==> src/rtl/fetch_pkg.sv <==
// Shared definitions for the instruction fetch stage and its neighbours.
//   fetch_state_t : fetch FSM state encoding
//   NOP_INSTR     : instruction register contents after reset (addi x0, x0, 0)
//   PC_STEP       : sequential PC increment in bytes
//   XLEN          : datapath width, shared with the decoder and ALU
package fetch_pkg;

    localparam int unsigned XLEN = 32;

    localparam logic [XLEN-1:0] NOP_INSTR = 32'h0000_0013;
    localparam logic [XLEN-1:0] PC_STEP   = 32'd4;

    typedef enum logic [1:0] {
        FETCH   = 2'd0,
        WAIT    = 2'd1,
        FULL    = 2'd2,
        DISCARD = 2'd3
    } fetch_state_t;

endpackage

==> src/rtl/instruction_fetch.sv <==
// Instruction fetch stage: owns the PC, issues one-at-a-time word reads to instruction
// memory, holds the returned word in a single-entry instruction register and hands it to
// the decoder with a valid/ready handshake. Redirects replace the PC and discard any
// in-flight or held instruction from the old path.
//
// Ports:
//   clk, rst_n                     : clock (rising edge), async active-low reset
//   imem_req_valid/ready/addr      : read request to instruction memory (word aligned)
//   imem_rsp_valid/data            : read response, earliest one cycle after acceptance
//   redirect_valid/redirect_pc     : taken branch/jump target (bits [1:0] ignored)
//   instr_valid/ready, instr       : held instruction to the decoder
//   instr_pc                       : PC of the held instruction
module instruction_fetch
    import fetch_pkg::*;
#(
    parameter logic [XLEN-1:0] RESET_PC = 32'h0000_0000
) (
    input  logic            clk,
    input  logic            rst_n,
    output logic            imem_req_valid,
    input  logic            imem_req_ready,
    output logic [XLEN-1:0] imem_req_addr,
    input  logic            imem_rsp_valid,
    input  logic [XLEN-1:0] imem_rsp_data,
    input  logic            redirect_valid,
    input  logic [XLEN-1:0] redirect_pc,
    output logic            instr_valid,
    input  logic            instr_ready,
    output logic [XLEN-1:0] instr,
    output logic [XLEN-1:0] instr_pc
);

    fetch_state_t    state_q, state_d;
    logic [XLEN-1:0] pc_q, pc_d;
    logic            ivalid_q, ivalid_d;
    logic [XLEN-1:0] instr_q, instr_d;
    logic [XLEN-1:0] ipc_q, ipc_d;
    logic [XLEN-1:0] redirect_target;

    assign redirect_target = {redirect_pc[XLEN-1:2], 2'b00};

    always_comb begin
        state_d  = state_q;
        pc_d     = pc_q;
        ivalid_d = ivalid_q;
        instr_d  = instr_q;
        ipc_d    = ipc_q;

        case (state_q)
            FETCH: begin
                if (redirect_valid) begin
                    pc_d = redirect_target;
                    // An accepted old-path request still owes one response.
                    state_d = imem_req_ready ? DISCARD : FETCH;
                end else if (imem_req_ready) begin
                    state_d = WAIT;
                end
            end
            WAIT: begin
                if (redirect_valid) begin
                    pc_d    = redirect_target;
                    state_d = imem_rsp_valid ? FETCH : DISCARD;
                end else if (imem_rsp_valid) begin
                    instr_d  = imem_rsp_data;
                    ipc_d    = pc_q;
                    ivalid_d = 1'b1;
                    pc_d     = pc_q + PC_STEP;
                    state_d  = FULL;
                end
            end
            FULL: begin
                if (redirect_valid) begin
                    ivalid_d = 1'b0;
                    pc_d     = redirect_target;
                    state_d  = FETCH;
                end else if (instr_ready) begin
                    ivalid_d = 1'b0;
                    state_d  = FETCH;
                end
            end
            DISCARD: begin
                if (redirect_valid) begin
                    pc_d = redirect_target;
                end
                // The stale response is dropped whether or not a redirect coincides;
                // only one response is ever owed.
                if (imem_rsp_valid) begin
                    state_d = FETCH;
                end
            end
            default: begin
                state_d = FETCH;
            end
        endcase
    end

    always_ff @(posedge clk or negedge rst_n) begin
        if (!rst_n) begin
            state_q  <= FETCH;
            pc_q     <= RESET_PC;
            ivalid_q <= 1'b0;
            instr_q  <= NOP_INSTR;
            ipc_q    <= RESET_PC;
        end else begin
            state_q  <= state_d;
            pc_q     <= pc_d;
            ivalid_q <= ivalid_d;
            instr_q  <= instr_d;
            ipc_q    <= ipc_d;
        end
    end

    // Gated by rst_n so no request is visible while reset is held.
    assign imem_req_valid = (state_q == FETCH) && rst_n;
    assign imem_req_addr  = pc_q;
    assign instr_valid    = ivalid_q;
    assign instr          = instr_q;
    assign instr_pc       = ipc_q;

endmodule
==> config.mk <==
export PLATFORM = ihp-sg13g2
export DESIGN_NAME = instruction_fetch
export DESIGN_NICKNAME = d
export VERILOG_FILES = /design/src/rtl/fetch_pkg.sv /design/src/rtl/instruction_fetch.sv
export SDC_FILE = /design/constraint.sdc
export NUM_CORES = 1
export LEC_CHECK = 0
export BUFFER_PORTS_ARGS = -buffer_cell sg13g2_buf_2
export CAP_MARGIN = 20
export CORE_MARGIN = 20
export CORE_UTILIZATION = 50
export CTS_BUF_LIST = sg13g2_buf_16
export DETAILED_ROUTE_END_ITERATION = 6
export PLACE_DENSITY = 0.79
export SYNTH_ARGS = -nofsm -noshare
export SYNTH_HDL_FRONTEND = slang
export SYNTH_SLANG_ARGS = --single-unit
==> constraint.sdc <==
create_clock -name clk -period 3.7 [get_ports clk]
set_clock_uncertainty 0.05 [all_clocks]
set_input_delay 0.74 -clock clk [delete_from_list [all_inputs] [get_ports clk]]
set_output_delay 0.74 -clock clk [all_outputs]
set_load 0.01 [all_outputs]
**Yosys cells after proc, flatten, opt, wreduce, memory -nomap -nowiden**

Index checks and enable logic that the tools add are counted.

- Register bits after elaboration: 99

- Equality and inequality tests: 10
- Reductions and logical operators: 8
- Bitwise operators: 1
- Mux-type cells: 19
- $add $sub $neg: 1

Operators with widths:

| kind | count |
|---|---|
| 32-bit two-way mux | 3 |
| 32-bit one-hot mux with 2 select lines | 1 |
| 32-bit by 3-bit adder with 32-bit output (second input constant) | 1 |
| 2-bit two-way mux | 9 |
| 3-bit inequality test (second input constant) | 3 |
| 2-bit one-hot mux with 4 select lines | 1 |
| 4-bit AND reduction | 2 |
| 2-bit inequality test (second input constant) | 3 |
| 2-bit equality test (second input constant) | 2 |
| 1-bit two-way mux | 4 |
| 3-bit AND reduction | 1 |
| 3-bit OR reduction | 1 |
| 2-bit by 1-bit equality test with 1-bit output (second input constant) | 1 |
| 2-bit logical NOT | 1 |
| 2-bit by 1-bit inequality test with 1-bit output (second input constant) | 1 |
| 1-bit one-hot mux with 2 select lines | 1 |
| 2-bit AND reduction | 1 |
| 2-bit nonzero test | 1 |
| 1-bit logical AND | 1 |
| 1-bit NOT | 1 |

**Longest topological paths before layout**

Gate-level depths: netlist (run 1).

- Depth in word-level cells: 4
- Depth in mapped cells: 8
- Mapped depth without buffers: 5

**Worst setup path before layout (run 1)**

No wires, ideal clock.

- Path type: input to register
- Start point: input port imem_rsp_valid
- End point: register ipc_q[10] (netlist: instr_pc[10])
- Buffers on the path: 3
- Slack: 2.012 ns
- Arrival: 1.514 ns
- Required time: 3.527 ns
- Stages on the path: 6
- Setup time: 0.123 ns
- Cell sequence: nand3b_1 -> buf_2 -> nor2_1 -> buf_2 -> buf_2 -> mux2_2

- Word-level cells in the longest chain between the ends: 1

RTL lines:

| element | line | RTL |
|---|---|---|
| from (decl) | instruction_fetch.sv:23 | `input logic imem_rsp_valid,` |
| 3-bit AND reduction (no line) | - |  |
| to (signal assigned) | instruction_fetch.sv:109 | `ipc_q <= ipc_d;` |
| to (decl) | instruction_fetch.sv:37 | `logic [XLEN-1:0] ipc_q, ipc_d;` |

No other way between the ends.
A chain may end at the register's enable or synchronous reset.

**Worst setup path in the final report (run 1)**

- Start point: input port imem_rsp_valid
- End point: register instr_q[21] (netlist: instr[21])

- Word-level cells in the longest chain between the ends: 1

RTL lines:

| element | line | RTL |
|---|---|---|
| 3-bit AND reduction (no line) | - |  |
| to (signal assigned) | instruction_fetch.sv:108 | `instr_q <= instr_d;` |
| to (decl) | instruction_fetch.sv:36 | `logic [XLEN-1:0] instr_q, instr_d;` |

No other way between the ends.

==> metrics.md, run 1 <==
| Metric | Value |
|---|---|
| Status | `finished with violations` |
| Failing checks | `max-fanout violations` |
| Arr. time, crit path | `2.43 ns` |
| IO Count | `168` |
| H-tree Lvls | `4` |
| Fin. max-slew vios | `0` |
| Core area | `15,270 um2` |
| First-pass GRT wire length | `between 20,000 and 30,000 um` |
| Cell Area, Placed | `9573 um2` |
| Detailed-route wire length | `18,530 um` |
| Total of max-cap violations | `0` |
| Fin crit period | `2.387 ns` |
| Final hold slack | `0.2542 ns` |
| Hold Buf Count CTS | `0` |
| Pwr dens | `376.4 nW/um2` |
| CTS buffer count | `17` |
| CP max stage delay | `0.40 ns` |
| CTS Root Buffer Type | `buf_16` |
| Worst-path clk slew | `0.02 ns` |
| Syn_area_per_cell | `between 20 and 25 um2` |
| Resize count post-CTS | `0` |
| Number of global-route vias before repair | `approximately 3,800` |
| Final setup fails | `0` |
| Sequential-to-total area share from yosys stat | `58.19%` |
| Critical-path top delay cell | `nor2_1` |
| Clk sinks | `95` |
| Tot Pwr | `3.895 mW` |
| Post-Syn Area | `between 7000 and 8000 um2` |
| Final Net Count | `667` |
| GR Overflow Total | `0` |
| Starting Density | `52.38%` |
| Finished Layout Cells | `slightly below 600` |
| Finished Core Util | `between 60% and 70%` |
| Yosys reg bits | `between 90 and 100` |
| # diodes | `0` |
| Detail Route Metal4 WL | `~510 um` |
| HP Class | `reg2reg` |
| Share of the synthesized area in the top cell type | `58.19%` |
| Delay-heaviest family, CP | `buffers and inverters` |
| CP Capture Type | `register` |
| IO Port Bufs | `161` |
| Metal2 WL | `9208 um` |
| Maximum VDD drop | `between 4 and 5 mV` |
| Slew margin rel. | `~80%` |
| Metal3 WL | `8797 um` |
| Via-to-Cell Ratio | `6.119` |
| 1st-pass router iterations | `4` |
| Global Route Usage Sum | `8.837%` |
| Synth Instances | `398` |
| Count of cell types in the netlist | `34` |
| Worst path buffer plus inverter count | `4` |
| Routed len/inst | `31.09 um` |
| Synth area leaders | `dfrbpq_1, mux2_1, o21ai_1` |
| Period utilization | `64.50%` |
| Drc violations | `0` |
| Fin worst setup slack | `1.313 ns` |
| Starting DRC count in detailed routing | `a little under 200` |
| Setup TNS | `0 ns` |
| Dpl ws | `1.093 ns` |
| CP Max Fanout | `8` |
| CP required | `approximately 3.7 ns` |
| CTS tree | `done` |
| Die height | `about 170 um` |
| Critical path type | `in2reg` |
| Placed cell count | `578` |
| Final Cell Area | `between 10,000 and 15,000 um2` |
| Synth Warn # | `1` |
| Startpoint Class | `input port` |
| Longest Clk Path Bufs | `2` |
| Critical path's most frequent cell | `buf_1` |
| Tapcells | `0` |
| Pin count of the biggest net entering global routing | `17` |
| # rows | `32` |
| Critical path cell sequence | `buf_2 > nand3b_1 > nor2_1 > buf_1 > buf_1 > buf_1 > mux2_1` |
| Die W | `about 170 um` |
| Placer Congestion | `around 0.60` |
| Max-fanout violation count | `1` |
| Fmax | `419.0 MHz` |
| Synth area leader | `dfrbpq_1` |
| Top layer in use | `Metal5` |
| Final hold violations | `0` |
| Routed Antenna Nets | `0` |
| Post-CTS Repair Setup Buffers | `0` |
| Post-DP HPWL | `about 15,000 um` |
| Area Overhead vs Synth | `29.40%` |
| Filler cell count | `713` |
| RSZ-0062 raised after global routing | `false` |
| Slew at the pin closest to its max-slew limit | `approximately 0.48 ns` |
| Initial antenna violation count | `0` |
| Proportion of layout cells with a drive suffix above 1 | `31.04%` |
| Die ar. | `27,710 um2` |
| Latest clock arrival within the worst-skew pair | `0.22 ns` |
| P_leak | `382.4 nW` |
| Total vias in the final route | `3,647` |
-- sequential cells by signal, summed over array words and instances, names as in the netlist --
signal,count
instr,32
imem_req_addr,30
state_q,2
instr_pc,30
instr_valid,1
-- cell families (layout without fill, tap and decap cells) --
family          count (synthesis)  in the layout  synth area share, %
xor+xnor                       10             10                1.815
mux                            59             59                13.41
flops                          95             95                58.19
buf+inv                        42            237                3.675
compound gates                 65             65                8.300
other cells                     1              4              0.09075
simple gates                  126            126                14.52
-- worst reg2reg max path: stages, from the launching register on --
cell and delay [ns]:
dfrbpq_1 0.23, nand3b_1 0.35, nor2_1 0.41, buf_1 0.31, buf_1 0.20, buf_1 0.19, mux2_1 0.20
-- cell usage in the layout (no fill, tap or decap), types with 4 or more instances in the layout --
cell type  instances
a21oi_1           19
a221oi_1           9
a22oi_1            8
and2_1             7
buf_1             39
buf_16            17
buf_2            161
dfrbpq_1          95
inv_1             20
mux2_1            58
nand2_1           23
nand2b_1           4
nand3_1           19
nand4_1           10
nor2_1            30
nor3_1             8
nor4_1             4
o21ai_1           26
or3_1              4
tielo              4
xor2_1             7
-- where the power goes --
group | switching, mW | internal [mW]
Clock | 0.299 | 0.663
Sequential | 0.174 | 1.92
Combinational | 0.394 | 0.447
Total | 0.866 | 3.03
-- cell usage after synthesis --
cell type  instances
a21o_1             3
a21oi_1           19
a221oi_1           9
a22oi_1            8
and2_1             7
and3_1             3
buf_1             13
buf_2              9
buf_4              1
dfrbpq_1          95
inv_1             19
mux2_1            58
mux2_2             1
nand2_1           23
nand2b_1           4
nand3_1           19
nand3b_1           3
nand4_1           10
nor2_1            30
nor2b_1            3
nor3_1             8
nor3_2             1
nor4_1             4
nor4_2             2
o21ai_1           26
or2_1              1
or2_2              1
or3_1              4
or3_2              1
or4_1              1
or4_2              1
tielo              1
xnor2_1            3
xor2_1             7
-- layer usage --
| metal | vias up | track usage [%] |
|---|---|---|
| Metal5 | - | 0 |
| Metal4 | 3 | 0 |
| Metal3 | 86 | 14.65 |
| Metal2 | 1670 | 21.44 |
| Metal1 | 1888 | - |
-- area by class of cell --
| type | instances | area [um2] | share of cell area, % |
|---|---|---|---|
| clock inverter | 1 | 5.443 | 0.05259 |
| timing repair buffer | 200 | 1744 | 16.85 |
| clock buffer | 17 | 771.1 | 7.451 |
| sequential | 95 | 4654 | 44.97 |
| tie | 4 | 29.03 | 0.2805 |
| inverter | 19 | 103.4 | 0.9993 |
| multi-input combinational | 260 | 3043 | 29.40 |
-- final timing paths --
| kind | start | end | slack [ns] | cells past startpoint |
|---|---|---|---|---|
| worst max-delay path | imem_rsp_valid | instr[21]$_DFFE_PN0P_ | 1.31 | 7 |
| worst min-delay path | instr_pc[28]$_DFFE_PN0P_ | instr_pc[28]$_DFFE_PN0P_ | 0.25 | 2 |
| worst max register to register | state_q[1]$_DFFE_PN0P_ | instr[21]$_DFFE_PN0P_ | 1.65 | 6 |
| worst min register to register | instr_pc[28]$_DFFE_PN0P_ | instr_pc[28]$_DFFE_PN0P_ | 0.25 | 2 |
| max in group asynchronous | rst_n | instr_pc[7]$_DFFE_PN0P_ | 2.09 | 4 |
| min in group asynchronous | rst_n | instr[18]$_DFFE_PN0P_ | 0.74 | 1 |
Power figures use the tool's default switching activity.
==> run 2: changes to the inputs <==
- clock period: 3.7 -> 2.46 ns (I/O delays scaled with it)
==> metrics.md, run 2 (synthesis results as in run 1) <==
| Metric | Value |
|---|---|
| CP Capture Type | `register (unchanged)` |
| Routed Antenna Nets | `0 (unchanged)` |
| Die W | `166.5 um (unchanged)` |
| 1st-pass router iterations | `4 (unchanged)` |
| Starting Density | `52.38% (unchanged)` |
| Cell internal pwr | `4.567 mW (was 3.029 mW)` |
| CP max stage delay | `0.49 ns (was 0.40 ns)` |
| Arr. time, crit path | `1.87 ns (was 2.43 ns)` |
| RSZ-0062 raised after global routing | `false (unchanged)` |
| Fin. max-slew vios | `0 (unchanged)` |
| Register share of total power | `53.4% (was 53.7%)` |
| Post-DP HPWL | `14,640 um (was 14,860 um)` |
| Commonest cells after routing, fill and taps aside | `buf_2, dfrbpq_1, mux2_1 (unchanged)` |
| Filler cell count | `703 (was 713)` |
| Hold wc startpoint | `instr_pc[19]$_DFFE_PN0P_ (was instr_pc[28]$_DFFE_PN0P_)` |
| Via-to-Cell Ratio | `6.210 (was 6.119)` |
| R2R depth | `7 (was 6)` |
| Period utilization | `74.35%` |
| Part of the power in combinational logic | `21.8% (was 21.6%)` |
| IO Port Bufs | `161 (unchanged)` |
| CP required | `2.50 ns (was 3.74 ns)` |
| Clk network pwr share | `24.8% (was 24.7%)` |
| Pwr dens | `564.1 nW/um2 (was 376.4 nW/um2)` |
| Final setup fails | `0 (unchanged)` |
| Final Net Count | `670 (was 667)` |
| Startpoint Class | `input port (unchanged)` |
| # rows | `32 (unchanged)` |
| Initial antenna violation count | `0 (unchanged)` |
| Clk sinks | `95 (unchanged)` |
| Metal2 WL | `9617 um (was 9208 um)` |
| Total of max-cap violations | `0 (unchanged)` |
| R2R Setup Slk | `0.72 ns (was 1.65 ns)` |
| Switching share of power | `22.25% (was 22.22%)` |
| Slew at the pin closest to its max-slew limit | `0.5744 ns (was 0.4791 ns)` |
| Max reg flops | `32 (unchanged)` |
| Hold EP | `instr_pc[19]$_DFFE_PN0P_ (was instr_pc[28]$_DFFE_PN0P_)` |
| Drc violations | `0 (unchanged)` |
| Metal3 WL | `8672 um (was 8797 um)` |
| Longest Clk Path Bufs | `2 (unchanged)` |
| Die height | `166.5 um (unchanged)` |
| Latest clock arrival within the worst-skew pair | `0.21 ns (was 0.22 ns)` |
| Worst-path clk slew | `0.02 ns (about the same)` |
| First-pass GRT wire length | `27,700 um (was 27,670 um)` |
| CP Max Fanout | `8 (unchanged)` |
| Worst Hold Depth | `2 (unchanged)` |
| CTS tree | `done (unchanged)` |
| Routed len/inst | `31.11 um (was 31.09 um)` |
| Number of global-route vias before repair | `3,783 (was 3,812)` |
| Total vias in the final route | `3,720 (was 3,647)` |
| H-tree Lvls | `4 (unchanged)` |
| Resize count post-CTS | `0 (unchanged)` |
| Status | `finished with violations (unchanged)` |
| Detail Route Metal4 WL | `338 um (was 514 um)` |
| Delay-heaviest family, CP | `buffers and inverters (unchanged)` |
| Fin crit period | `roughly 1.8 ns` |
| Detailed-route wire length | `18,640 um (was 18,530 um)` |
| Max-fanout violation count | `1 (unchanged)` |
| Placed cell count | `581 (was 578)` |
| IO Count | `168 (unchanged)` |
| Placer Congestion | `0.6030 (was 0.6034)` |
| CTS buffer count | `17 (unchanged)` |
| Setup TNS | `0 ns (unchanged)` |
| Core area | `15,270 um2 (unchanged)` |
| Tapcells | `0 (unchanged)` |
| Post-CTS Repair Setup Buffers | `0 (unchanged)` |
| Failing checks | `max-fanout violations (unchanged)` |
| Most common cell after layout, fill and taps aside | `buf_2 (unchanged)` |
| Starting DRC count in detailed routing | `208 (was 194)` |
| Maximum VDD drop | `7.851 mV (was 4.914 mV)` |
| # diodes | `0 (unchanged)` |
| Area Overhead vs Synth | `30.22% (was 29.40%)` |
| GR Overflow Total | `0 (unchanged)` |
| Pin count of the biggest net entering global routing | `17 (unchanged)` |
| Critical path type | `in2reg (unchanged)` |
| Finished Layout Cells | `599 (was 596)` |
| Final hold violations | `0 (unchanged)` |
| HP Class | `reg2reg (unchanged)` |
| P_leak | `386.8 nW (was 382.4 nW)` |
| Reg-to-reg startpoint | `state_q[1]$_DFFE_PN0P_ (unchanged)` |
| Slew margin rel. | `77.09% (was 80.89%)` |
| RR Endpoint | `instr[1]$_DFFE_PN1P_ (was instr[21]$_DFFE_PN0P_)` |
| Die ar. | `27,710 um2 (unchanged)` |
| Hold Buf Count CTS | `0 (unchanged)` |
| Switching pwr | `1.307 mW (was 865.7 uW)` |
| Global Route Usage Sum | `8.886% (was 8.837%)` |
| Worst path buffer plus inverter count | `4 (unchanged)` |
| Critical-path top delay cell | `nor2_1 (unchanged)` |
| Critical path cell sequence | `buf_2 > nand3b_1 > buf_1 > nor2_1 > buf_2 > buf_1 > nor2_1 > a21oi_1 (was buf_2 > nand3b_1 > nor2_1 > buf_1 > buf_1 > buf_1 > mux2_1)` |
| Fmax | `546.8 MHz` |
| CTS Root Buffer Type | `buf_16 (unchanged)` |
| Proportion of layout cells with a drive suffix above 1 | `32.05% (was 31.04%)` |
==> run 2: layer usage <==
| layer | global-route usage, % | part of all wire [%] | vias to the layer above |
|---|---|---|---|
| Metal1 | - | - | 1881 |
| Metal2 | 21.97 | 52 | 1770 |
| Metal3 | 14.30 | 47 | 67 |
| Metal4 | 0.1456 | 1.8 | 2 |
| Metal5 | 0 | 0.032 | - |
==> run 2: cell type report <==
type                    count  area (um2)  share of cell area, %
inverters                  19       103.4                 0.9930
tie cells                   4       29.03                 0.2787
multi-input cells         260        3043                  29.22
repair buffers            203        1809                  17.37
flip-flops and latches     95        4654                  44.69
clock buffers              17       771.1                  7.404
clock inverters             1       5.443                0.05226
==> run 2: worst min-delay path, stage by stage, from the launching register on <==
cell      delay, ns
dfrbpq_1       0.17
inv_1          0.04
o21ai_1        0.06
==> run 2: worst max-delay path by stage <==
stage              startpoint                  endpoint  depth (start not counted)
3_3_place_gp   imem_rsp_valid      instr[4]$_DFFE_PN1P_                          8
4_1_cts        imem_rsp_valid      instr[1]$_DFFE_PN1P_                          8
2_1_floorplan  imem_rsp_valid  instr_pc[10]$_DFFE_PN0P_                          6
6_report       imem_rsp_valid      instr[1]$_DFFE_PN1P_                          8
5_1_grt        imem_rsp_valid      instr[0]$_DFFE_PN1P_                          8
3_5_place_dp   imem_rsp_valid      instr[1]$_DFFE_PN1P_                          8
==> run 2: power by group through the flow <==
stage	registers, mW	clock network (mW)	logic (mW)
final	3.14	1.46	1.28
after global routing	3.19	1.53	1.38
after CTS	3.14	1.47	1.30
after detailed placement	3.15	0	1.28
after global placement	3.13	0	1.26
after floorplan	3.21	0	0.526
==> run 2: per-stage QoR <==
stage / util (%) / total power [mW] / setup WS [ns] / hold WS (ns) / area (um2)
floorplan: - / 3.738 / 1.020 / 0.2314 / 8020
global placement: 63.12 / 4.388 / 0.4752 / 0.2370 / 9638
detailed placement: 63.12 / 4.432 / 0.4042 / 0.2400 / 9638
CTS: 68.20 / 5.909 / 0.6230 / 0.2522 / 10410
global route: 68.20 / 6.101 / 0.5262 / 0.2634 / 10410
finish: 68.20 / 5.875 / 0.6311 / 0.2524 / 10410
==> run 3: changes to the inputs <==
- clock period: 2.46 -> 1.75 ns (I/O delays scaled with it)
==> metrics.md, run 3 (synthesis results as in run 1) <==
| Metric | Value |
|---|---|
| Fin worst setup slack | `0.2274 ns (was 0.6311 ns)` |
| Detailed-route wire length | `18,670 um (was 18,640 um)` |
| # rows | `32 (unchanged)` |
| IO Count | `168 (unchanged)` |
| Total of max-cap violations | `0 (unchanged)` |
| Metal3 WL | `8653 um (was 8672 um)` |
| Commonest cells after routing, fill and taps aside | `buf_2, dfrbpq_1, mux2_1 (unchanged)` |
| Global Route Usage Sum | `8.886% (unchanged)` |
| Placer Congestion | `0.6034 (was 0.6030)` |
| First-pass GRT wire length | `27,610 um (was 27,700 um)` |
| H-tree Lvls | `4 (unchanged)` |
| Critical-path top delay cell | `nand4_1 (was nor2_1)` |
| Most common cell after layout, fill and taps aside | `buf_2 (unchanged)` |
| Worst-path clk slew | `0.02 ns (about the same)` |
| Proportion of layout cells with a drive suffix above 1 | `31.58% (was 32.05%)` |
| Post-DP HPWL | `14,870 um (was 14,640 um)` |
| Hold Buf Count CTS | `0 (unchanged)` |
| Die W | `166.5 um (unchanged)` |
| Pin count of the biggest net entering global routing | `17 (unchanged)` |
| Fmax | `656.8 MHz` |
| Maximum VDD drop | `21.30 mV (was 7.851 mV)` |
| GR Overflow Total | `0 (unchanged)` |
| Pwr dens | `788.6 nW/um2 (was 564.1 nW/um2)` |
| P_leak | `385.7 nW (was 386.8 nW)` |
| Total vias in the final route | `3,735 (was 3,720)` |
| Placed cell count | `590 (was 581)` |
| Max reg flops | `32 (unchanged)` |
| Core area | `15,270 um2 (unchanged)` |
| Via-to-Cell Ratio | `6.143 (was 6.210)` |
| Failing checks | `max-fanout violations (unchanged)` |
| IO Port Bufs | `161 (unchanged)` |
| HP Class | `in2reg (was reg2reg)` |
| CP max stage delay | `0.32 ns (was 0.49 ns)` |
| Reg area | `4654 um2 (unchanged)` |
| Cell Area, Placed | `9687 um2 (was 9638 um2)` |
| Finished Layout Cells | `608 (was 599)` |
| Slew margin rel. | `85.20% (was 77.09%)` |
| Longest Clk Path Bufs | `2 (unchanged)` |
| Final hold violations | `0 (unchanged)` |
| Starting DRC count in detailed routing | `236 (was 208)` |
| Drc violations | `0 (unchanged)` |
| Starting Density | `52.38% (unchanged)` |
| Post-CTS Repair Setup Buffers | `0 (unchanged)` |
| Tapcells | `0 (unchanged)` |
| Arr. time, crit path | `1.57 ns (was 1.87 ns)` |
| Critical path type | `reg2reg (was in2reg)` |
| Slew at the pin closest to its max-slew limit | `0.3711 ns (was 0.5744 ns)` |
| Routed Antenna Nets | `0 (unchanged)` |
| Final Cell Area | `10,460 um2 (was 10,410 um2)` |
| RSZ-0062 raised after global routing | `false (unchanged)` |
| Max-fanout violation count | `1 (unchanged)` |
| Filler cell count | `681 (was 703)` |
| Area Overhead vs Synth | `30.83% (was 30.22%)` |
| Metal2 WL | `9539 um (was 9617 um)` |
| Critical path cell sequence | `nand4_1 > nor4_2 > nand3_1 > or3_1 > and3_1 (was buf_2 > nand3b_1 > buf_1 > nor2_1 > buf_2 > buf_1 > nor2_1 > a21oi_1)` |
| CP Max Fanout | `7 (was 8)` |
| Initial antenna violation count | `0 (unchanged)` |
| # diodes | `0 (unchanged)` |
| Clk sinks | `95 (unchanged)` |
| Number of global-route vias before repair | `3,770 (was 3,783)` |
| CP required | `1.79 ns (was 2.50 ns)` |
| Detail Route Metal4 WL | `480 um (was 338 um)` |
| Latest clock arrival within the worst-skew pair | `0.21 ns (about the same)` |
| Setup TNS | `0 ns (unchanged)` |
| CTS tree | `done (unchanged)` |
| Resize count post-CTS | `0 (unchanged)` |
| Dpl ws | `0.2058 ns (was 0.4042 ns)` |
| 1st-pass router iterations | `4 (unchanged)` |
| Final setup fails | `0 (unchanged)` |
| CP Capture Type | `register (unchanged)` |
| CTS Root Buffer Type | `buf_16 (unchanged)` |
| Die ar. | `27,710 um2 (unchanged)` |
| Die height | `166.5 um (unchanged)` |
| CTS buffer count | `17 (unchanged)` |
| Routed len/inst | `30.71 um (was 31.11 um)` |
| Fin. max-slew vios | `0 (unchanged)` |
| Final Net Count | `679 (was 670)` |
| Startpoint Class | `register (was input port)` |
| Area of the multi-input gates | `3043 um2 (unchanged)` |
| Period utilization | `87.01%` |
| Status | `finished with violations (unchanged)` |
| Fin crit period | `1.523 ns` |
-- run 3: cell types whose count changed in the layout (fill, tap and decap cells not counted) --
cell	change
buf_4	-3
buf_1	+9
buf_2	+3
-- run 3: layer usage --
metal,global-route usage (%),part of all wire [%]
Metal3,14.41,46
Metal2,21.97,51
Metal4,0,2.6
Metal5,0,0
-- run 3: cell type report --
type	count	area share, %
Tie cell	4	0.2774
Clock inverter	1	0.05202
Sequential cell	95	44.48
Timing Repair Buffer	212	17.76
Clock buffer	17	7.370
Inverter	19	0.9884
Multi-Input combinational cell	260	29.08
-- run 3: path summary, 6_finish.rpt --
path	start	depth (start not counted)	slack [ns]	end
worst max register to register	imem_req_addr[5]$_DFFE_PN0P_	5	0.23	imem_req_addr[22]$_DFFE_PN0P_
worst max-delay path	imem_req_addr[5]$_DFFE_PN0P_	5	0.23	imem_req_addr[22]$_DFFE_PN0P_
max in group asynchronous	rst_n	4	0.73	instr_pc[3]$_DFFE_PN0P_
min in group asynchronous	rst_n	2	0.47	instr_pc[28]$_DFFE_PN0P_
worst min-delay path	imem_rsp_data[1]	2	0.22	instr[1]$_DFFE_PN1P_
worst min register to register	instr_pc[28]$_DFFE_PN0P_	2	0.25	instr_pc[28]$_DFFE_PN0P_
-- run 3: power by group --
| part | switching, mW | internal (mW) | total [mW] |
|---|---|---|---|
| clock | 0.633 | 1.40 | 2.04 |
| sequential | 0.358 | 4.06 | 4.42 |
| combinational | 0.838 | 0.963 | 1.80 |
| total | 1.83 | 6.42 | 8.25 |
-- run 3: critical path: cells and delay by family, from the launching register on --
| family | cells | cell delay (ns) |
|---|---|---|
| AND/OR/NAND/NOR | 5 | 1.08 |
| flip-flops | 1 | 0.27 |
-- run 3: stage by stage --
step | hold WS [ns] | total power, mW | utilization, %
detailed placement | 0.2394 | 6.236 | 63.44
finish | 0.2199 | 8.252 | 68.52
CTS | 0.2063 | 8.303 | 68.52
global placement | 0.2367 | 6.171 | 63.44
global route | 0.2013 | 8.568 | 68.52
floorplan | 0.2314 | 5.255 | -
